This run uses the ASAP7 PDK with modified .lib files. The gates' delay, capacitance and power values were changed, so the results differ from those of the original ASAP7. The other PDK files (.lef, .gds, wire RC) are unchanged.

==> config.mk <==
export PLATFORM = asap7
export DESIGN_NAME = hazard_ctrl_unit
export DESIGN_NICKNAME = d
export VERILOG_FILES = /design/src/rtl/hazard_pkg.sv /design/src/rtl/hazard_sat_counter.sv /design/src/rtl/hazard_ctrl_unit.sv
export SDC_FILE = /design/constraint.sdc
export NUM_CORES = 1
export LEC_CHECK = 0
export ABC_AREA = 1
export BUFFER_PORTS_ARGS = -buffer_cell BUFx2_ASAP7_75t_R
export CAP_MARGIN = 10
export CELL_PAD_IN_SITES_DETAIL_PLACEMENT = 1
export CELL_PAD_IN_SITES_GLOBAL_PLACEMENT = 2
export CORE_MARGIN = 1.2
export CORE_UTILIZATION = 37
export CORNER = WC
export CTS_CLUSTER_SIZE = 14
export DETAILED_ROUTE_END_ITERATION = 8
export PLACE_DENSITY = 0.91
export SYNTH_ARGS = -nofsm -noshare
export SYNTH_HDL_FRONTEND = slang
export SYNTH_SLANG_ARGS = --single-unit
export WC_NLDM_LIB_FILES = /design/modified/asap7sc7p5t_AO_RVT_SS_nldm_211120.lib /design/modified/asap7sc7p5t_INVBUF_RVT_SS_nldm_220122.lib /design/modified/asap7sc7p5t_OA_RVT_SS_nldm_211120.lib /design/modified/asap7sc7p5t_SIMPLE_RVT_SS_nldm_211120.lib /design/modified/asap7sc7p5t_SEQ_RVT_SS_nldm_220123.lib
==> constraint.sdc <==
# times in ps, capacitances in fF
create_clock -name clk -period 545 [get_ports clk]
set_input_delay 0 -clock clk [delete_from_list [all_inputs] [get_ports clk]]
set_output_delay 0 -clock clk [all_outputs]
set_load 2 [all_outputs]
==> src/rtl/hazard_pkg.sv <==
`default_nettype none
// ============================================================================
//  Package     : hazard_pkg
//  Description : Shared constants for the ID-stage hazard control unit:
//                FSM state encodings, the hard-wired zero register index and
//                the default event-counter width.
//  Revision    : 1.0 - initial release
// ============================================================================
package hazard_pkg;

  // FSM state encodings; code 2'd3 is unused and decodes as RUN.
  localparam logic [1:0] HZ_RUN    = 2'd0;
  localparam logic [1:0] HZ_FLUSH  = 2'd1;
  localparam logic [1:0] HZ_FREEZE = 2'd2;

  // Register $zero never carries a real dependency.
  localparam logic [4:0] REG_ZERO  = 5'd0;

  // Default width of each saturating event counter.
  localparam int HZ_CNT_W = 16;

  // Width of the remaining-flush-cycles counter (covers penalties 1..7).
  localparam int HZ_FLW = 3;

endpackage : hazard_pkg
`default_nettype wire

==> src/rtl/hazard_sat_counter.sv <==
`default_nettype none
// ============================================================================
//  Module      : hazard_sat_counter
//  Description : Up-counter that increments on i_inc and sticks at all-ones
//                instead of wrapping. Cleared by the asynchronous low reset.
//  Revision    : 1.0 - initial release
// ============================================================================
module hazard_sat_counter #(
  parameter int W = 16
) (
  input  logic         clk,
  input  logic         reset,
  input  logic         i_inc,
  output logic [W-1:0] o_count
);

  localparam logic [W-1:0] c_ONE = W'(1);
  localparam logic [W-1:0] c_MAX = '1;

  logic [W-1:0] r_count;

  // Count events, holding at the maximum value once reached.
  always_ff @(posedge clk or negedge reset) begin
    if (!reset) begin
      r_count <= '0;
    end else if (i_inc && (r_count != c_MAX)) begin
      r_count <= r_count + c_ONE;
    end
  end

  assign o_count = r_count;

endmodule : hazard_sat_counter
`default_nettype wire

==> src/rtl/hazard_ctrl_unit.sv <==
`default_nettype none
// ============================================================================
//  Module      : hazard_ctrl_unit
//  Description : ID-stage hazard controller. Detects load-use hazards against
//                the load in ID/EX, sequences multi-cycle taken-branch
//                flushes, freezes the pipe while data memory is busy and keeps
//                saturating counters of stall, flush and freeze events.
//                Control outputs are Mealy; priority is
//                freeze > branch flush > load-use.
//  Revision    : 1.0 - initial release
// ============================================================================
module hazard_ctrl_unit
  import hazard_pkg::*;
#(
  parameter int BR_PENALTY = 2,
  parameter int CNT_W      = HZ_CNT_W
) (
  input  logic             clk,
  input  logic             reset,
  input  logic [4:0]       i_if_id_rs,
  input  logic [4:0]       i_if_id_rt,
  input  logic             i_id_uses_rt,
  input  logic             i_id_ex_memRead,
  input  logic [4:0]       i_id_ex_rt,
  input  logic             i_branch_taken,
  input  logic             i_dmem_busy,
  output logic             o_pc_write,
  output logic             o_if_id_write,
  output logic             o_if_id_flush,
  output logic             o_id_ex_stall,
  output logic             o_id_ex_flush,
  output logic             o_ex_mem_flush,
  output logic             o_pipe_freeze,
  output logic [1:0]       o_hazard_state,
  output logic [CNT_W-1:0] o_stall_count,
  output logic [CNT_W-1:0] o_flush_count,
  output logic [CNT_W-1:0] o_freeze_count
);

  // Flush cycles still owed after the cycle in which the branch is taken.
  localparam logic [HZ_FLW-1:0] c_FL_RELOAD = HZ_FLW'(BR_PENALTY - 1);
  localparam logic [HZ_FLW-1:0] c_FL_ONE    = HZ_FLW'(1);
  localparam logic [HZ_FLW-1:0] c_FL_ZERO   = '0;
  // A one-cycle penalty is fully covered by the branch cycle itself.
  localparam logic              c_MULTI     = (BR_PENALTY > 1);

  logic [1:0]        r_state;
  logic [HZ_FLW-1:0] r_flush_left;
  logic              r_br_pending;

  logic [1:0]        w_state_nxt;
  logic [HZ_FLW-1:0] w_flush_left_nxt;
  logic              w_br_pending_nxt;

  logic w_lu;
  logic w_br;
  logic w_flush_mode;
  logic w_pc_write;
  logic w_if_id_write;
  logic w_flush;
  logic w_stall;
  logic w_freeze;
  logic w_stall_inc;
  logic w_flush_inc;

  // Load-use hit: the EX-stage load writes a register the ID instruction reads.
  always_comb begin
    w_lu = i_id_ex_memRead && (i_id_ex_rt != REG_ZERO) &&
           ((i_id_ex_rt == i_if_id_rs) ||
            (i_id_uses_rt && (i_id_ex_rt == i_if_id_rt)));
  end

  // Control decode and next-state logic, evaluated in priority order.
  always_comb begin
    w_pc_write       = 1'b0;
    w_if_id_write    = 1'b0;
    w_flush          = 1'b0;
    w_stall          = 1'b0;
    w_freeze         = 1'b0;
    w_stall_inc      = 1'b0;
    w_flush_inc      = 1'b0;
    w_state_nxt      = r_state;
    w_flush_left_nxt = r_flush_left;
    w_br_pending_nxt = r_br_pending;

    // A branch remembered across a freeze is serviced like a fresh one.
    w_br = i_branch_taken || r_br_pending;

    // Leaving FREEZE resumes an interrupted flush sequence in the same cycle.
    case (r_state)
      HZ_FLUSH:  w_flush_mode = 1'b1;
      HZ_FREEZE: w_flush_mode = (r_flush_left != c_FL_ZERO);
      default:   w_flush_mode = 1'b0;
    endcase

    if (i_dmem_busy) begin
      // Memory wait state: hold everything, remember any branch for later.
      w_freeze         = 1'b1;
      w_br_pending_nxt = r_br_pending | i_branch_taken;
      w_state_nxt      = HZ_FREEZE;
    end else if (w_flush_mode) begin
      w_flush       = 1'b1;
      w_pc_write    = 1'b1;
      w_if_id_write = 1'b1;
      if (w_br) begin
        // A new taken branch restarts the penalty window.
        w_flush_inc      = 1'b1;
        w_br_pending_nxt = 1'b0;
        w_flush_left_nxt = c_FL_RELOAD;
        w_state_nxt      = c_MULTI ? HZ_FLUSH : HZ_RUN;
      end else begin
        w_flush_left_nxt = r_flush_left - c_FL_ONE;
        w_state_nxt      = (r_flush_left == c_FL_ONE) ? HZ_RUN : HZ_FLUSH;
      end
    end else if (w_br) begin
      w_flush          = 1'b1;
      w_pc_write       = 1'b1;
      w_if_id_write    = 1'b1;
      w_flush_inc      = 1'b1;
      w_br_pending_nxt = 1'b0;
      if (c_MULTI) begin
        w_flush_left_nxt = c_FL_RELOAD;
        w_state_nxt      = HZ_FLUSH;
      end else begin
        w_state_nxt      = HZ_RUN;
      end
    end else if (w_lu) begin
      // Single bubble: the bubble itself clears memRead in ID/EX next cycle.
      w_stall     = 1'b1;
      w_stall_inc = 1'b1;
      w_state_nxt = HZ_RUN;
    end else begin
      w_pc_write    = 1'b1;
      w_if_id_write = 1'b1;
      w_state_nxt   = HZ_RUN;
    end
  end

  // FSM state, remaining flush cycles and pending-branch flag.
  always_ff @(posedge clk or negedge reset) begin
    if (!reset) begin
      r_state      <= HZ_RUN;
      r_flush_left <= '0;
      r_br_pending <= 1'b0;
    end else begin
      r_state      <= w_state_nxt;
      r_flush_left <= w_flush_left_nxt;
      r_br_pending <= w_br_pending_nxt;
    end
  end

  // Force every control output low while reset is held.
  always_comb begin
    o_pc_write     = reset & w_pc_write;
    o_if_id_write  = reset & w_if_id_write;
    o_if_id_flush  = reset & w_flush;
    o_id_ex_stall  = reset & w_stall;
    o_id_ex_flush  = reset & w_flush;
    o_ex_mem_flush = reset & w_flush;
    o_pipe_freeze  = reset & w_freeze;
    o_hazard_state = r_state;
  end

  hazard_sat_counter #(.W(CNT_W)) u_stall_cnt (
    .clk     (clk),
    .reset   (reset),
    .i_inc   (w_stall_inc),
    .o_count (o_stall_count)
  );

  hazard_sat_counter #(.W(CNT_W)) u_flush_cnt (
    .clk     (clk),
    .reset   (reset),
    .i_inc   (w_flush_inc),
    .o_count (o_flush_count)
  );

  hazard_sat_counter #(.W(CNT_W)) u_freeze_cnt (
    .clk     (clk),
    .reset   (reset),
    .i_inc   (w_freeze),
    .o_count (o_freeze_count)
  );

endmodule : hazard_ctrl_unit
`default_nettype wire
==> asap7_excerpts/config.mk <==
# Excerpt of asap7/config.mk
# A value set with ?= is a default, which the design's own settings replace.
export DONT_USE_CELLS          = *x1p*_ASAP7* *xp*_ASAP7*
export DONT_USE_CELLS          += SDF* ICG*
export MIN_ROUTING_LAYER       ?= M2
export MIN_CLK_ROUTING_LAYER   ?= M4
export MAX_ROUTING_LAYER       ?= M7
==> asap7_excerpts/tech.lef <==
# Excerpt of asap7/lef/asap7_tech_1x_201209.lef
LAYER M2
  TYPE ROUTING ;
  DIRECTION HORIZONTAL ;
  WIDTH 0.018 ;
  PITCH 0.045 0.036 ;
END M2
LAYER M3
  TYPE ROUTING ;
  DIRECTION VERTICAL ;
  PITCH 0.036 ;
  WIDTH 0.018 ;
END M3
LAYER M4
  TYPE ROUTING ;
  DIRECTION HORIZONTAL ;
  PITCH 0.048 ;
  WIDTH 0.024 ;
END M4
LAYER M5
  TYPE ROUTING ;
  DIRECTION VERTICAL ;
  PITCH 0.048 ;
  WIDTH 0.024 ;
END M5
LAYER M6
  TYPE ROUTING ;
  DIRECTION HORIZONTAL ;
  PITCH 0.064 ;
  WIDTH 0.032 ;
END M6
LAYER M7
  TYPE ROUTING ;
  DIRECTION VERTICAL ;
  PITCH 0.064 ;
  WIDTH 0.032 ;
  TYPE ROUTING ;
  DIRECTION VERTICAL ;
END M7
# Excerpt of asap7/lef/asap7sc7p5t_28_R_1x_220121a.lef
SITE asap7sc7p5t
  CLASS CORE ;
  SIZE 0.054 BY 0.270 ;
END asap7sc7p5t
==> asap7_excerpts/setRC.tcl <==
# Excerpt of asap7/setRC.tcl
# Resistance in kohm and capacitance in fF, per um of wire. Final timing uses extracted values instead.
set_layer_rc -layer M2 -resistance 4.62311E-02 -capacitance 1.84542E-01
set_layer_rc -layer M3 -resistance 3.63251E-02 -capacitance 1.53955E-01
set_layer_rc -layer M4 -resistance 2.03083E-02 -capacitance 1.89434E-01
set_layer_rc -layer M5 -resistance 1.93005E-02 -capacitance 1.71593E-01
set_layer_rc -layer M6 -resistance 1.18619E-02 -capacitance 1.76146E-01
set_layer_rc -layer M7 -resistance 1.25311E-02 -capacitance 1.47030E-01
set_wire_rc -signal -resistance 3.23151E-02 -capacitance 1.73323E-01
set_wire_rc -clock -resistance 5.13971E-02 -capacitance 1.44549E-01
==> asap7_excerpts/modified/cells.lib <==
/* Modified .lib (not the original ASAP7 values) */
/* Excerpt of the modified library that the flow read. It holds, for a selection of cell families,
   the type with the most total area after synthesis of run 1. It also covers part of the worst
   setup path after synthesis of run 1. Some of that path's arcs have their delay table, with only
   the index points near the path's slews and loads. Further tables are examples, with their first
   few index points only. All files have the units and conditions of the first. Other cells,
   attributes and tables are omitted. */
/* /design/modified/asap7sc7p5t_AO_RVT_SS_nldm_211120.lib (modified) */
library (asap7sc7p5t_AO_RVT_SS_nldm_211120) {
  delay_model : table_lookup;
  capacitive_load_unit (1,ff);
  leakage_power_unit : "1pW";
  time_unit : "1ps";
  voltage_unit : "1V";
  input_threshold_pct_fall : 50;
  input_threshold_pct_rise : 50;
  nom_voltage : 0.63;
  output_threshold_pct_fall : 50;
  output_threshold_pct_rise : 50;
  slew_lower_threshold_pct_fall : 10;
  slew_lower_threshold_pct_rise : 10;
  slew_upper_threshold_pct_fall : 90;
  slew_upper_threshold_pct_rise : 90;
  lu_table_template (delay_template_7x7_x1) {
    variable_1 : input_net_transition;
    variable_2 : total_output_net_capacitance;
  }
  power_lut_template (power_template_7x7_x1) {
    variable_1 : input_transition_time;
    variable_2 : total_output_net_capacitance;
  }
  cell (AOI21x1_ASAP7_75t_R) {
    area : 0.11664;
    leakage_power () {
      value : 723.508;
    }
    pin (Y) {
      direction : output;
      function : "(!A1 * !B) + (!A2 * !B)";
      max_capacitance : 23.04;
      timing () {
        related_pin : "A2";
        timing_sense : negative_unate;
        timing_type : combinational;
        cell_fall (delay_template_7x7_x1) {
          index_1 ("10, 20, 40");
          index_2 ("2.88, 5.76, 11.52");
          values ( \
            "21.2936, 33.6265, 58.2446", \
            "23.9234, 36.2918, 60.8793", \
            "29.0598, 41.509, 65.9605" \
          );
        }
      }
      internal_power () {
        related_pin : "B";
        when : "(!A1 * !A2)";
        rise_power (power_template_7x7_x1) {
          index_1 ("5, 10, 20");
          index_2 ("0.36, 0.72");
          values ( \
            "0.190619, 0.192954", \
            "0.187334, 0.188572", \
            "0.183543, 0.184762" \
          );
        }
      }
    }
    pin (A1) {
      direction : input;
      capacitance : 0.926505;
    }
    pin (A2) {
      direction : input;
      capacitance : 0.796817;
    }
    pin (B) {
      direction : input;
      capacitance : 0.959715;
    }
  }
}
/* /design/modified/asap7sc7p5t_INVBUF_RVT_SS_nldm_220122.lib (modified) */
library (asap7sc7p5t_INVBUF_RVT_SS_nldm_211120) {
  lu_table_template (delay_template_7x7_x1) {
    variable_1 : input_net_transition;
    variable_2 : total_output_net_capacitance;
  }
  cell (BUFx12f_ASAP7_75t_R) {
    area : 0.26244;
    pin (Y) {
      direction : output;
      function : "A";
      max_capacitance : 368.64;
      timing () {
        related_pin : "A";
        timing_sense : positive_unate;
        timing_type : combinational;
        cell_rise (delay_template_7x7_x1) {
          index_1 ("10, 20, 40");
          index_2 ("5.76, 11.52, 23.04");
          values ( \
            "28.5261, 33.4495, 42.1201", \
            "33.073, 37.9644, 46.6647", \
            "41.1875, 46.1241, 54.7698" \
          );
        }
      }
    }
    pin (A) {
      direction : input;
      capacitance : 2.21931;
    }
  }
  cell (BUFx6f_ASAP7_75t_R) {
    area : 0.1458;
    leakage_power () {
      value : 3111.74;
    }
    pin (Y) {
      direction : output;
      function : "A";
      max_capacitance : 184.32;
    }
    pin (A) {
      direction : input;
      capacitance : 1.14162;
    }
  }
  cell (INVx1_ASAP7_75t_R) {
    area : 0.04374;
    leakage_power () {
      value : 275.792;
    }
    pin (Y) {
      direction : output;
      function : "!A";
      max_capacitance : 46.08;
    }
    pin (A) {
      direction : input;
      capacitance : 0.497739;
    }
  }
  cell (INVx2_ASAP7_75t_R) {
    area : 0.05832;
    pin (Y) {
      direction : output;
      function : "!A";
      max_capacitance : 92.16;
      timing () {
        related_pin : "A";
        timing_sense : negative_unate;
        timing_type : combinational;
        cell_fall (delay_template_7x7_x1) {
          index_1 ("20, 40");
          index_2 ("1.44, 2.88");
          values ( \
            "12.669, 16.7959", \
            "17.0873, 22.8326" \
          );
        }
      }
    }
    pin (A) {
      direction : input;
      capacitance : 0.95405;
    }
  }
}
/* /design/modified/asap7sc7p5t_OA_RVT_SS_nldm_211120.lib (modified) */
library (asap7sc7p5t_OA_RVT_SS_nldm_211120) {
  lu_table_template (delay_template_7x7_x1) {
    variable_1 : input_net_transition;
    variable_2 : total_output_net_capacitance;
  }
  cell (OAI21x1_ASAP7_75t_R) {
    area : 0.11664;
    leakage_power () {
      value : 725.5;
    }
    pin (Y) {
      direction : output;
      function : "(!A1 * !A2) + (!B)";
      max_capacitance : 46.08;
      timing () {
        related_pin : "A1";
        timing_sense : negative_unate;
        timing_type : combinational;
        cell_rise (delay_template_7x7_x1) {
          index_1 ("5, 10");
          index_2 ("0.72, 1.44");
          values ( \
            "20.5525, 26.9121", \
            "22.4711, 28.8006" \
          );
        }
      }
    }
    pin (A1) {
      direction : input;
      capacitance : 0.874004;
    }
    pin (A2) {
      direction : input;
      capacitance : 0.743212;
    }
    pin (B) {
      direction : input;
      capacitance : 0.992426;
    }
  }
}
/* /design/modified/asap7sc7p5t_SIMPLE_RVT_SS_nldm_211120.lib (modified) */
library (asap7sc7p5t_SIMPLE_RVT_SS_nldm_211120) {
  lu_table_template (delay_template_7x7_x1) {
    variable_1 : input_net_transition;
    variable_2 : total_output_net_capacitance;
  }
  power_lut_template (power_template_7x7_x1) {
    variable_1 : input_transition_time;
    variable_2 : total_output_net_capacitance;
  }
  cell (AND2x2_ASAP7_75t_R) {
    area : 0.08748;
    leakage_power () {
      value : 1422.83;
    }
    pin (Y) {
      direction : output;
      function : "(A * B)";
      max_capacitance : 92.16;
      timing () {
        related_pin : "A";
        timing_sense : positive_unate;
        timing_type : combinational;
        cell_rise (delay_template_7x7_x1) {
          index_1 ("5, 10");
          index_2 ("1.44, 2.88, 5.76");
          values ( \
            "33.148, 39.7945, 51.5011", \
            "34.8184, 41.4616, 53.1764" \
          );
        }
      }
    }
    pin (A) {
      direction : input;
      capacitance : 0.429596;
    }
    pin (B) {
      direction : input;
      capacitance : 0.470772;
    }
  }
  cell (NAND2x1_ASAP7_75t_R) {
    area : 0.08748;
    leakage_power () {
      value : 571.144;
    }
    pin (Y) {
      direction : output;
      function : "(!A) + (!B)";
      max_capacitance : 46.08;
      timing () {
        related_pin : "A";
        timing_sense : negative_unate;
        timing_type : combinational;
        cell_rise (delay_template_7x7_x1) {
          index_1 ("5, 10, 20");
          index_2 ("0.72, 1.44, 2.88");
          values ( \
            "23.5501, 31.0175, 45.6376", \
            "26.1369, 33.6684, 48.3492", \
            "31.7026, 39.1884, 53.8698" \
          );
        }
      }
    }
    pin (A) {
      direction : input;
      capacitance : 0.832409;
    }
    pin (B) {
      direction : input;
      capacitance : 0.832;
    }
  }
  cell (NOR2x1_ASAP7_75t_R) {
    area : 0.08748;
    leakage_power () {
      value : 649.214;
    }
    pin (Y) {
      direction : output;
      function : "(!A * !B)";
      max_capacitance : 46.08;
      timing () {
        related_pin : "B";
        timing_sense : negative_unate;
        timing_type : combinational;
        cell_fall (delay_template_7x7_x1) {
          index_1 ("20, 40");
          index_2 ("1.44, 2.88");
          values ( \
            "19.4738, 26.6724", \
            "26.0597, 34.269" \
          );
        }
      }
      internal_power () {
        related_pin : "B";
        rise_power (power_template_7x7_x1) {
          index_1 ("5, 10");
          index_2 ("0.72, 1.44");
          values ( \
            "0.189807, 0.192569", \
            "0.184718, 0.188031" \
          );
        }
      }
    }
    pin (A) {
      direction : input;
      capacitance : 0.789772;
    }
    pin (B) {
      direction : input;
      capacitance : 0.802749;
    }
  }
  cell (OR4x1_ASAP7_75t_R) {
    area : 0.10206;
    leakage_power () {
      value : 764.383;
    }
    pin (Y) {
      direction : output;
      function : "(A) + (B) + (C) + (D)";
      max_capacitance : 46.08;
    }
    pin (A) {
      direction : input;
      capacitance : 0.393331;
    }
    pin (B) {
      direction : input;
      capacitance : 0.362015;
    }
    pin (C) {
      direction : input;
      capacitance : 0.359156;
    }
    pin (D) {
      direction : input;
      capacitance : 0.372712;
    }
  }
  cell (OR5x1_ASAP7_75t_R) {
    area : 0.11664;
    pin (Y) {
      direction : output;
      function : "(A) + (B) + (C) + (D) + (E)";
      max_capacitance : 46.08;
      timing () {
        related_pin : "B";
        timing_sense : positive_unate;
        timing_type : combinational;
        cell_fall (delay_template_7x7_x1) {
          index_1 ("5, 10, 20");
          index_2 ("0.72, 1.44, 2.88");
          values ( \
            "58.9184, 65.5125, 75.8983", \
            "59.8182, 66.3779, 76.8114", \
            "61.4594, 68.0349, 78.4292" \
          );
        }
      }
    }
    pin (A) {
      direction : input;
      capacitance : 0.342971;
    }
    pin (B) {
      direction : input;
      capacitance : 0.308665;
    }
    pin (C) {
      direction : input;
      capacitance : 0.307568;
    }
    pin (D) {
      direction : input;
      capacitance : 0.308477;
    }
    pin (E) {
      direction : input;
      capacitance : 0.334886;
    }
  }
  cell (TIEHIx1_ASAP7_75t_R) {
    area : 0.04374;
    leakage_power () {
      value : 0.857675;
    }
    pin (H) {
      direction : output;
      function : "1";
    }
  }
  cell (XOR2x2_ASAP7_75t_R) {
    area : 0.16038;
    leakage_power () {
      value : 1514.1;
    }
    pin (Y) {
      direction : output;
      function : "(A * !B) + (!A * B)";
      max_capacitance : 92.16;
      timing () {
        related_pin : "A";
        timing_sense : positive_unate;
        timing_type : combinational;
        when : "!B";
        cell_rise (delay_template_7x7_x1) {
          index_1 ("5, 10");
          index_2 ("1.44, 2.88, 5.76");
          values ( \
            "36.6082, 43.3746, 55.0331", \
            "38.2224, 44.9743, 56.6246" \
          );
        }
      }
    }
    pin (A) {
      direction : input;
      capacitance : 0.847255;
    }
    pin (B) {
      direction : input;
      capacitance : 0.901156;
    }
  }
}
/* /design/modified/asap7sc7p5t_SEQ_RVT_SS_nldm_220123.lib (modified) */
library (asap7sc7p5t_SEQ_RVT_SS_nldm_220123) {
  lu_table_template (delay_template_7x7) {
    variable_1 : input_net_transition;
    variable_2 : total_output_net_capacitance;
  }
  power_lut_template (passive_power_template_7x1) {
    variable_1 : input_transition_time;
  }
  cell (DFFASRHQNx1_ASAP7_75t_R) {
    area : 0.37908;
    leakage_power () {
      value : 2162.37;
    }
    pin (QN) {
      direction : output;
      function : "IQN";
      max_capacitance : 46.08;
      timing () {
        related_pin : "CLK";
        timing_sense : non_unate;
        timing_type : rising_edge;
        cell_fall (delay_template_7x7) {
          index_1 ("5, 10, 20");
          index_2 ("0.72, 1.44, 2.88");
          values ( \
            "77.1315, 86.1105, 99.7382", \
            "78.8903, 87.8895, 101.52", \
            "82.4438, 91.4205, 105.056" \
          );
        }
      }
    }
    pin (CLK) {
      direction : input;
      capacitance : 0.416623;
      internal_power () {
        when : "(!D * !RESETN * !SETN * !QN)";
        rise_power (passive_power_template_7x1) {
          index_1 ("5, 10");
          values ( \
            "0.15071, 0.149594" \
          );
        }
      }
    }
    pin (D) {
      direction : input;
      capacitance : 0.506699;
    }
    pin (RESETN) {
      direction : input;
      capacitance : 0.675864;
    }
    pin (SETN) {
      direction : input;
      capacitance : 0.985354;
    }
    ff (IQN,IQNN) {
      clear : "!SETN";
      clocked_on : "CLK";
      next_state : "!D";
      preset : "!RESETN";
    }
  }
}
The following results are with the modified .lib, not the original.
**The excerpt's cells in the synthesized netlist of run 1**

Cells by type:

| library cell | count | area (sq um) |
|---|---|---|
| DFFASRHQNx1 | 54 | 20.470 |
| NOR2x1 | 93 | 8.136 |
| AOI21x1 | 52 | 6.065 |
| INVx1 | 108 | 4.724 |
| XOR2x2 | 25 | 4.010 |
| OR4x1 | 7 | 0.714 |
| BUFx6f | 4 | 0.583 |
| AND2x2 | 6 | 0.525 |
| BUFx12f | 2 | 0.525 |
| INVx2 | 6 | 0.350 |
| NAND2x1 | 4 | 0.350 |
| OAI21x1 | 3 | 0.350 |
| OR5x1 | 1 | 0.117 |
| TIEHIx1 | 1 | 0.044 |
| other types (18) | 84 | 11.300 |
| total | 450 | 58.262 |

**Slew, load and delay along the worst setup path after synthesis of run 1**

Ideal clock, no wire load.

- Kind: flip-flop to flip-flop
- Clock arrival at the launching flip-flop: 0.0 ps

Arcs:

| library cell | pins | edge in and out | input slew (ps) | fanout | load capacitance (fF) | arc delay (ps) | arrival at the output (ps) |
|---|---|---|---|---|---|---|---|
| DFFASRHQNx1 | CLK -> QN | rise -> fall | 0.0 | 2 | 2.11 | 90.7 | 90.7 |
| NOR2x2 | B -> Y | fall -> rise | 49.9 | 2 | 1.87 | 24.3 | 115.0 |
| INVx2 | A -> Y | rise -> fall | 31.1 | 4 | 2.29 | 18.1 | 133.1 |
| OR5x1 | B -> Y | fall -> fall | 18.6 | 1 | 1.14 | 65.1 | 198.1 |
| BUFx6f | A -> Y | fall -> fall | 28.8 | 6 | 5.38 | 43.5 | 241.6 |
| NOR3x2 | A -> Y | fall -> rise | 20.8 | 3 | 2.21 | 20.9 | 262.5 |
| AOI21x1 | A2 -> Y | rise -> fall | 32.5 | 7 | 7.48 | 46.9 | 309.4 |
| INVx5 | A -> Y | fall -> rise | 75.8 | 6 | 6.23 | 31.7 | 341.1 |
| BUFx12f | A -> Y | rise -> rise | 38.4 | 10 | 7.97 | 42.4 | 383.5 |
| NOR2x1 | B -> Y | rise -> fall | 21.8 | 1 | 1.52 | 20.5 | 404.0 |
| NOR2x2 | A -> Y | fall -> rise | 25.0 | 1 | 0.51 | 16.1 | 420.1 |

- Arrival: 420.1 ps
- Data required time: 510.7 ps
- Slack: 90.6 ps

The following results are with the modified .lib, not the original.
==> run metrics, run 1 <==
total number of yosys warnings 1; die width 14.9 µm; Inst Count DP 662; post-synthesis average cell area 0.129 µm²; clock insertion delay at the later pin of the skew report 112 ps; clk_skew 8.14 ps; drt wl/cell 1.67 µm; post-synth top area share 35.1%; fin crit period 510 ps; fmax 1960 MHz; drt via density 5.78; sequential area share after synthesis 35.1%; share of cells above drive strength 1 28.5%; vias in the first global route 4009; CTS sink cnt 54; crit end category primary output; Yosys cell types 32; RD Place Congestion 0.521; compound-gate portion of the synthesized area 13.9%; adder-cell area share of the yosys netlist 0%; Slew headroom 23.2%; Synth Instances 450; CTS root buffer BUFx4; clock transition at the registers of the reported paths 57 ps; GRT overflow 0; Slew @ Worst Pin 246 ps; cell taking the most area after synthesis DFFASRHQNx1; hold slack final -0.0497 ps; Max Cap Viol 0; Setup Total Neg Slack 0 ps; first-pass GRT wire length 1920 µm; max-slew violation count 0; leakage power 350 nW; detailed placement HPWL 909 µm; crit path DAT 510 ps; cts bufs inserted 5; #FFs+latches synth 54; drt initial violations 71; # DRC 0; Req. time, crit path 545 ps; RSZ-0062 raised after global routing no; synth top area cells DFFASRHQNx1 35%, NOR2x1 14%, AOI21x1 10%; # diodes 0; Power Dens Cells 4070 mW/mm²; Max FO, Critical Path 3; H-tree levels 2; Die ar. 223 µm²; endpoints failing hold 1; final setup fails 0; CTS tree done; main combinational cell family by area after synthesis simple AND/OR/NAND/NOR gates; site row count 45; cell area after layout 70.0 µm²; Final period util 93.5%; Fillers 1053; most common flop cell mapped by yosys DFFASRHQNx1; core box area 152 µm²; dpl cell area 67.5 µm²; largest net degree at the start of global routing 30; XOR/XNOR Fraction of Synth Area 7.16%; final net count 620; failing checks hold timing; Tightest Hold Check Type in2async; Ports 78; DR pass1 iterations 4; Setup crit start kind flop; Non-Filler Instances 690; worst vdd ir 1.24 mV; Post-DRT Antenna Nets 0; Clock Path Buffers 2; post-synthesis simple-gate area fraction 31.3%; asr flop ratio synth 100%; Port-buffer cells 77; initial core utilization 38.4%; area grow syn2layout 20.2%; Syn Std Cell Area 58.3 µm²; die height 14.9 µm; Via Count 3988; Setup Crit Path Kind reg2out; status complete, but fails checks; wirelength, routed 1150 µm; GRT Overall Usage 6.51%
## flip-flops by register name (all words and copies together), names as in the netlist
name,count
u_flush_cnt.o_count,16
r_flush_left,3
u_freeze_cnt.o_count,16
o_hazard_state,2
u_stall_cnt.o_count,16
r_br_pending,1
## layout make-up
type	instances	area (µm²)	area share, %
repair buffers	104	7.65	10.9
well taps	90	2.62	3.75
flip-flops and latches	54	20.5	29.2
tie cells	54	2.36	3.37
clock buffers	7	0.919	1.31
inverters	117	5.39	7.70
clock inverters	1	0.0875	0.125
multi-input cells	263	30.5	43.6
## cell usage after synthesis, types with 3 or more instances
cell type	number
XOR2x2	25
NAND2x1	4
AND3x1	3
NOR3x2	3
OAI21x1	3
INVx1	108
AND2x2	6
BUFx2	6
OR4x1	7
BUFx6f	4
NOR2x2	11
AO21x1	5
AOI21x1	52
INVx2	6
NOR2x1	93
AOI22x1	6
OR3x1	8
NOR3x1	29
DFFASRHQNx1	54
## stage by stage
step / utilization, % / power, mW / worst slack [ps] / hold WS, ps
3_5_place_dp: 44.6 / 0.241 / 53.6 / 45.9
6_report: 46.2 / 0.285 / 35.3 / -0.0497
5_1_grt: 46.2 / 0.302 / 3.72 / 2.10
4_1_cts: 45.6 / 0.289 / 4.76 / 0.538
2_1_floorplan: - / 0.204 / 90.6 / -27.1
3_3_place_gp: 44.6 / 0.237 / 63.4 / 44.1
## repair_timing
| action | CTS | global route |
|---|---|---|
| hold buffers | 7 | 0 |
| endpoints found under the setup margin | 1 | 16 |
| pin swaps | 0 | 1 |
| hold endpoints to repair | 40 | 0 |
| setup buffers | 1 | 12 |
| gates resized for setup | 0 | 1 |
## layer usage
layer | routed length, µm | vias up | track usage (%)
M1 | - | 1599 | -
M2 | 452 | 2199 | 13.8
M3 | 580 | 142 | 13.5
M4 | 77 | 46 | 2.48
M5 | 40 | 2 | 1.78
M6 | 0 | 0 | 0
M7 | 0 | - | 0
## kinds of logic (layout without fill, tap and decap cells)
group                  Yosys count  after routing
flip-flops                      54             54
buffers and inverters          132            229
other                            1             54
AO/OA/AOI/OAI                   69             69
XOR/XNOR                        26             26
AND/OR/NAND/NOR                168            168
## worst max-delay path, cell delays in order, from the launching register on
cell and delay [ps]:
DFFASRHQNx1 100, INVx1 34, NOR3x1 31, OAI21x1 46, NOR3x1 40, OAI21x1 32
AND3x1 60, BUFx2 51
## final timing paths
path	end	depth (start not counted)	startpoint	slack [ps]
setup / recovery	o_if_id_write	7	r_flush_left[2]	35
max in group asynchronous	u_flush_cnt.o_count[8]	3	reset	475
setup reg to reg	u_stall_cnt.o_count[11]	9	u_stall_cnt.o_count[0]	51
min in group clk	r_br_pending	5	i_branch_taken	4
hold / removal	u_freeze_cnt.o_count[12]	3	reset	-0.05
hold reg to reg	u_flush_cnt.o_count[15]	1	u_flush_cnt.o_count[15]	80
## where the power goes
part / internal (mW) / leakage, nW / switching (mW)
Combinational: 0.0553 / 276 / 0.0865
Sequential: 0.0749 / 64.1 / 0.0209
Clock: 0.0175 / 9.76 / 0.0295
## layout by cell type (no fill, tap or decap)
cell type / Yosys / routed
AND3x1: 3 / 3
BUFx2: 6 / 99
TIEHIx1: 1 / 54
BUFx10: 0 / 2
NOR2x1: 93 / 93
INVx5: 1 / 1
NOR2x2: 11 / 11
OR5x1: 1 / 1
AND4x1: 2 / 2
INVx1: 108 / 107
XOR2x2: 25 / 25
INVx4: 1 / 2
DFFASRHQNx1: 54 / 54
AOI211x1: 1 / 1
OA21x2: 2 / 2
BUFx4: 0 / 5
INVx2: 6 / 7
NOR3x2: 3 / 3
OR4x1: 7 / 7
NOR3x1: 29 / 29
AO21x1: 5 / 5
INVx6: 1 / 1
OR3x1: 8 / 8
AOI22x1: 6 / 6
AND2x2: 6 / 6
OR4x2: 1 / 1
AOI21x1: 52 / 52
NAND2x1: 4 / 4
BUFx3: 2 / 5
XNOR2x2: 1 / 1
OAI21x1: 3 / 3
Power figures use the tool's default switching activity.
==> run 2, diff against run 1 <==
PLACE_DENSITY = 0.92   (was 0.91)
SYNTH_HIERARCHICAL = 1   (was default)
SYNTH_MINIMUM_KEEP_SIZE = 0   (was default)
The following results are with the modified .lib, not the original.
==> run metrics, run 2 <==
# diodes 0; RSZ-0062 raised after global routing no; switching power 0.136 mW; power share of the clock group 14.1%; crit path DAT 607 ps; cts bufs inserted 5; Ports 78; M4 wire len 78 µm; Via Count 4304; wirelength, routed 1290 µm; combinational share of power 49.0%; share of cells above drive strength 1 27.8%; core box area 163 µm²; Port-buffer cells 77; worst vdd ir 1.06 mV; Fillers 1151; Post-DRT Antenna Nets 0; setup bufs post-CTS 0; site row count 47; Tightest Hold Check Type in2async; Power Dens Cells 3580 mW/mm²; vias in the first global route 4347; Slew @ Worst Pin 156 ps; Setup crit start kind flop; Syn Std Cell Area 61.7 µm²; Synth Instances 501; area grow syn2layout 19.4%; top-count cell post-synth INVx1; asr flop ratio synth 100%; RD Place Congestion 0.544; crit-path max cell delay 113 ps; H-tree levels 2; CTS sink cnt 54; leakage power 359 nW; die height 15.3 µm; die width 15.3 µm; CTS root buffer BUFx4; clock insertion delay at the later pin of the skew report 111 ps; synth top area cells DFFASRHQNx1 33%, NOR2x1 16%, XOR2x2 9.4%; drt via density 5.80; M3 wire len 659 µm; #FFs+latches synth 54; crit end category flop; initial core utilization 37.8%; max-slew violation count 0; Slew headroom 51.4%; clock transition at the registers of the reported paths 52 ps; largest net degree at the start of global routing 42; detailed placement HPWL 1060 µm; Max Cap Viol 0; total number of yosys warnings 35; pre-CTS WS 12.6 ps; sw frac 51.5%; clk_skew 7.52 ps; status finished clean; Req. time, crit path 630 ps; GRT overflow 0; Max FO, Critical Path 5; endpoints failing hold 0; drt wl/cell 1.73 µm; commonest non-fill, non-tap cells in the layout 115 x INVx1, 111 x NOR2x1, 92 x BUFx2, 54 x DFFASRHQNx1, 54 x TIEHIx1; Die ar. 234 µm²; CTS tree done; fin crit period 522 ps; Critical Path, Cell by Cell INVx4, NOR3x2, INVx2, AOI21x1, INVx1, NOR3x1, INVx2, NOR3x1, INVx2, AOI21x1, BUFx2, NOR2x1, AOI21x1, INVx1; cell taking the most area after synthesis DFFASRHQNx1; critical path's slowest cell DFFASRHQNx1; GRT Overall Usage 7.01%; final setup fails 0; sequential share of power 37.0%; commonest non-fill, non-tap cell in the layout INVx1; Final period util 95.8%; wl on M2 502 µm; most common flop cell mapped by yosys DFFASRHQNx1; # DRC 0; Clock Path Buffers 2; Setup Crit Path Kind reg2reg; sequential area share after synthesis 33.2%; post-synth top area share 33.2%; first-pass GRT wire length 2100 µm; post-synthesis average cell area 0.123 µm²; drt initial violations 59; cell-internal power 0.127 mW; synth cell count leaders 114 x INVx1, 111 x NOR2x1, 54 x DFFASRHQNx1; fmax 1920 MHz; Setup Total Neg Slack 0 ps; DR pass1 iterations 4; min setup slack post-route 23.1 ps; total power 0.263 mW; Yosys cell types 24; final net count 669
-- run 2: cell count changes in the layout (fill, tap and decap cells not counted), moves of 6 or more --
cell,delta
AOI22x1,-6
NAND2x2,+6
XOR2x2,+11
INVx2,+8
BUFx2,-7
AND2x2,+6
AND3x1,+7
NOR2x1,+18
AOI21x1,-9
INVx1,+8
NAND2x1,+17
-- run 2: final timing paths --
path	start	endpoint	slack, ps	depth (start not counted)
min in group clk	i_branch_taken	r_br_pending	20	5
max reg2reg	r_flush_left[0]	u_stall_cnt/o_count[7]	23	14
min reg2reg	u_freeze_cnt/o_count[2]	u_freeze_cnt/o_count[2]	97	1
min	reset	u_stall_cnt/o_count[3]	6	4
max in group asynchronous	reset	u_freeze_cnt/o_count[12]	476	4
max	r_flush_left[0]	u_stall_cnt/o_count[7]	23	14
-- run 2: final cells by class --
cell class | count | area, µm² | area share [%]
tie | 54 | 2.36 | 3.21
tap | 94 | 2.74 | 3.72
inverter | 129 | 5.90 | 8.02
clock inverter | 2 | 0.0875 | 0.119
timing repair buffer | 96 | 7.09 | 9.62
clock buffer | 5 | 0.510 | 0.693
sequential | 54 | 20.5 | 27.8
multi-input combinational | 308 | 34.5 | 46.8
-- run 2: metal layers --
layer  vias up  part of all wire, %  GRT usage, %
M7           -                    0             0
M6           0                    0             0
M5           0                  3.3          1.58
M4          55                  6.1          2.47
M3         149                   51          15.1
M2        2383                   39          14.7
M1        1717                    -             -
-- run 2: cells by family after synthesis --
| family | Yosys count | share of synthesized area (%) |
|---|---|---|
| simple gates | 206 | 34.0 |
| buf+inv | 135 | 10.6 |
| compound gates | 63 | 11.7 |
| flops | 54 | 33.2 |
| xor+xnor | 39 | 10.2 |
| other cells | 4 | 0.284 |
-- run 2: what timing repair did --
item,4_1_cts,5_1_grt
resized for setup,0,2
hold endpoints to repair,19,0
endpoints found under the setup margin,0,5
hold buffers,8,0
-- run 2: stage by stage --
step,utilization [%],instances,hold slack (ps),instance area [µm²]
floorplan,-,551,-27.1,63.9
global placement,44.4,727,21.9,72.4
detailed placement,44.4,727,22.4,72.4
CTS,45.1,742,4.08,73.6
global route,45.2,742,6.15,73.6
finish,45.2,742,5.56,73.6
-- run 2: critical path: cells and delay by family (launching register included) --
kind                   cells  cell delay, ps
DFF                        1             113
buffers and inverters      7             198
AOI/OAI and AO/OA          3              68
and+or+nand+nor            4             115
-- run 2: power groups by stage --
stage / Combinational, mW / Sequential, mW / Clock [mW]
3_5_place_dp: 0.130 / 0.0995 / 0
3_3_place_gp: 0.127 / 0.0988 / 0
4_1_cts: 0.131 / 0.0980 / 0.0389
5_1_grt: 0.139 / 0.100 / 0.0418
2_1_floorplan: 0.0972 / 0.0956 / 0
6_report: 0.129 / 0.0975 / 0.0370
==> run 3, diff against run 2 <==
RECOVER_POWER = 100   (was default)
The following results are with the modified .lib, not the original.
==> run metrics, run 3 (synthesized netlist as in run 2, its figures left out) <==
clock transition at the registers of the reported paths 52 ps; M3 wire len 659 µm; CP Buf/Inv Count 7; Port-buffer cells 77; Setup Crit Path Kind reg2reg; largest net degree at the start of global routing 42; commonest non-fill, non-tap cells in the layout 117 x INVx1, 111 x NOR2x1, 95 x BUFx2, 54 x DFFASRHQNx1, 54 x TIEHIx1; core box area 163 µm²; failing checks slew limit; Req. time, crit path 630 ps; Setup Total Neg Slack 0 ps; endpoints failing hold 0; # diodes 0; Die ar. 234 µm²; wl on M2 502 µm; DR pass1 iterations 4; dpl cell area 72.4 µm²; # DRC 0; Fillers 1151; crit-path max cell delay 113 ps; CTS tree done; max-slew violation count 42; Slew @ Worst Pin 352 ps; final setup fails 0; leakage power 357 nW; clk_skew 7.48 ps; Final period util 95.8%; fin crit period 522 ps; area grow syn2layout 19.1%; site row count 47; Max Cap Viol 0; Clock Path Buffers 2; worst vdd ir 1.06 mV; RD Place Congestion 0.544; Via Count 4311; CTS root buffer BUFx4; vias in the first global route 4347; drt initial violations 56; Non-Filler Instances 742; die height 15.3 µm; wirelength, routed 1290 µm; Max FO, Critical Path 5; FF-to-FF Start r_flush_left[0]; Post-DRT Antenna Nets 0; cts bufs inserted 5; status complete, but fails checks; GRT overflow 0; critical path's slowest cell DFFASRHQNx1; RSZ-0062 raised after global routing no; commonest non-fill, non-tap cell in the layout INVx1; Ports 78; Slew headroom -10.1%; crit end category flop; die width 15.3 µm; share of cells above drive strength 1 27.2%; drt wl/cell 1.73 µm; CTS sink cnt 54; first-pass GRT wire length 2100 µm; Setup crit start kind flop; Power Dens Cells 3580 mW/mm²; drt via density 5.81; initial core utilization 37.8%; Crit path max-delay family buffers and inverters; setup bufs post-CTS 0; Worst setup startpoint r_flush_left[0]; Tightest Hold Check Type in2async; clock insertion delay at the later pin of the skew report 110 ps; crit path DAT 606 ps; cell area after layout 73.4 µm²; M4 wire len 78 µm; fmax 1920 MHz; Inst Count DP 727; final net count 669; GRT Overall Usage 7.01%; H-tree levels 2; Critical Path, Cell by Cell INVx4, NOR3x2, INVx2, AOI21x1, INVx1, NOR3x1, INVx2, NOR3x1, INVx2, AOI21x1, BUFx2, NOR2x1, AOI21x1, INVx1; detailed placement HPWL 1060 µm
## run 3: cell types whose count changed in the layout (fill, tap and decap cells not counted)
cell and change:
BUFx2 +3, BUFx3 -2, BUFx5 -1, INVx1 +2, INVx2 -2, NAND2x1 +2
NAND2x2 -2
## run 3: path summary, 6_finish.rpt
kind | to | slack [ps] | cells after the start
max | u_stall_cnt/o_count[7] | 23 | 14
max reg2reg | u_stall_cnt/o_count[7] | 23 | 14
min | u_stall_cnt/o_count[3] | 16 | 4
min reg2reg | u_freeze_cnt/o_count[2] | 97 | 1
max in group asynchronous | u_freeze_cnt/o_count[12] | 384 | 4
min in group clk | r_br_pending | 20 | 5
## run 3: layout make-up
| type | instances | area (µm²) | area share, % |
|---|---|---|---|
| Sequential cell | 54 | 20.5 | 27.9 |
| Tap cell | 94 | 2.74 | 3.73 |
| Inverter | 129 | 5.88 | 8.00 |
| Tie cell | 54 | 2.36 | 3.22 |
| Clock inverter | 2 | 0.0875 | 0.119 |
| Clock buffer | 5 | 0.510 | 0.695 |
| Multi-Input combinational cell | 308 | 34.4 | 46.8 |
| Timing Repair Buffer | 96 | 7.01 | 9.55 |
## run 3: through the flow
stage | utilization (%) | setup WS [ps] | total power [mW] | hold WS [ps]
2_1_floorplan | - | 55.3 | 0.193 | -27.1
3_3_place_gp | 44.4 | 35.5 | 0.226 | 21.9
3_5_place_dp | 44.4 | 12.6 | 0.229 | 22.4
4_1_cts | 45.1 | 0.546 | 0.268 | 4.08
5_1_grt | 45.0 | 1.78 | 0.280 | 17.2
6_report | 45.0 | 23.1 | 0.263 | 16.0
## run 3: what timing repair did
item / CTS / global route
hold endpoints to repair: 19 / 0
hold buffers: 8 / 0
endpoints found under the setup margin: 0 / 5
resized for setup: 0 / 2
## run 3: layer usage
layer / part of all wire (%) / vias to the layer above / global-route usage [%]
M7: 0 / - / 0
M6: 0 / 0 / 0
M5: 3.3 / 0 / 1.58
M4: 6.1 / 55 / 2.47
M3: 51 / 145 / 15.1
M2: 39 / 2394 / 14.7
M1: - / 1717 / -
## run 3: power by group
part	switching [mW]	internal [mW]	total (mW)
clock	0.0278	0.00920	0.0370
combinational	0.0793	0.0487	0.128
sequential	0.0280	0.0694	0.0974
total	0.135	0.127	0.263
## run 3: worst min-delay path, stage by stage
cell and delay (ps):
BUFx2 24, BUFx2 29, BUFx2 44, BUFx2 80
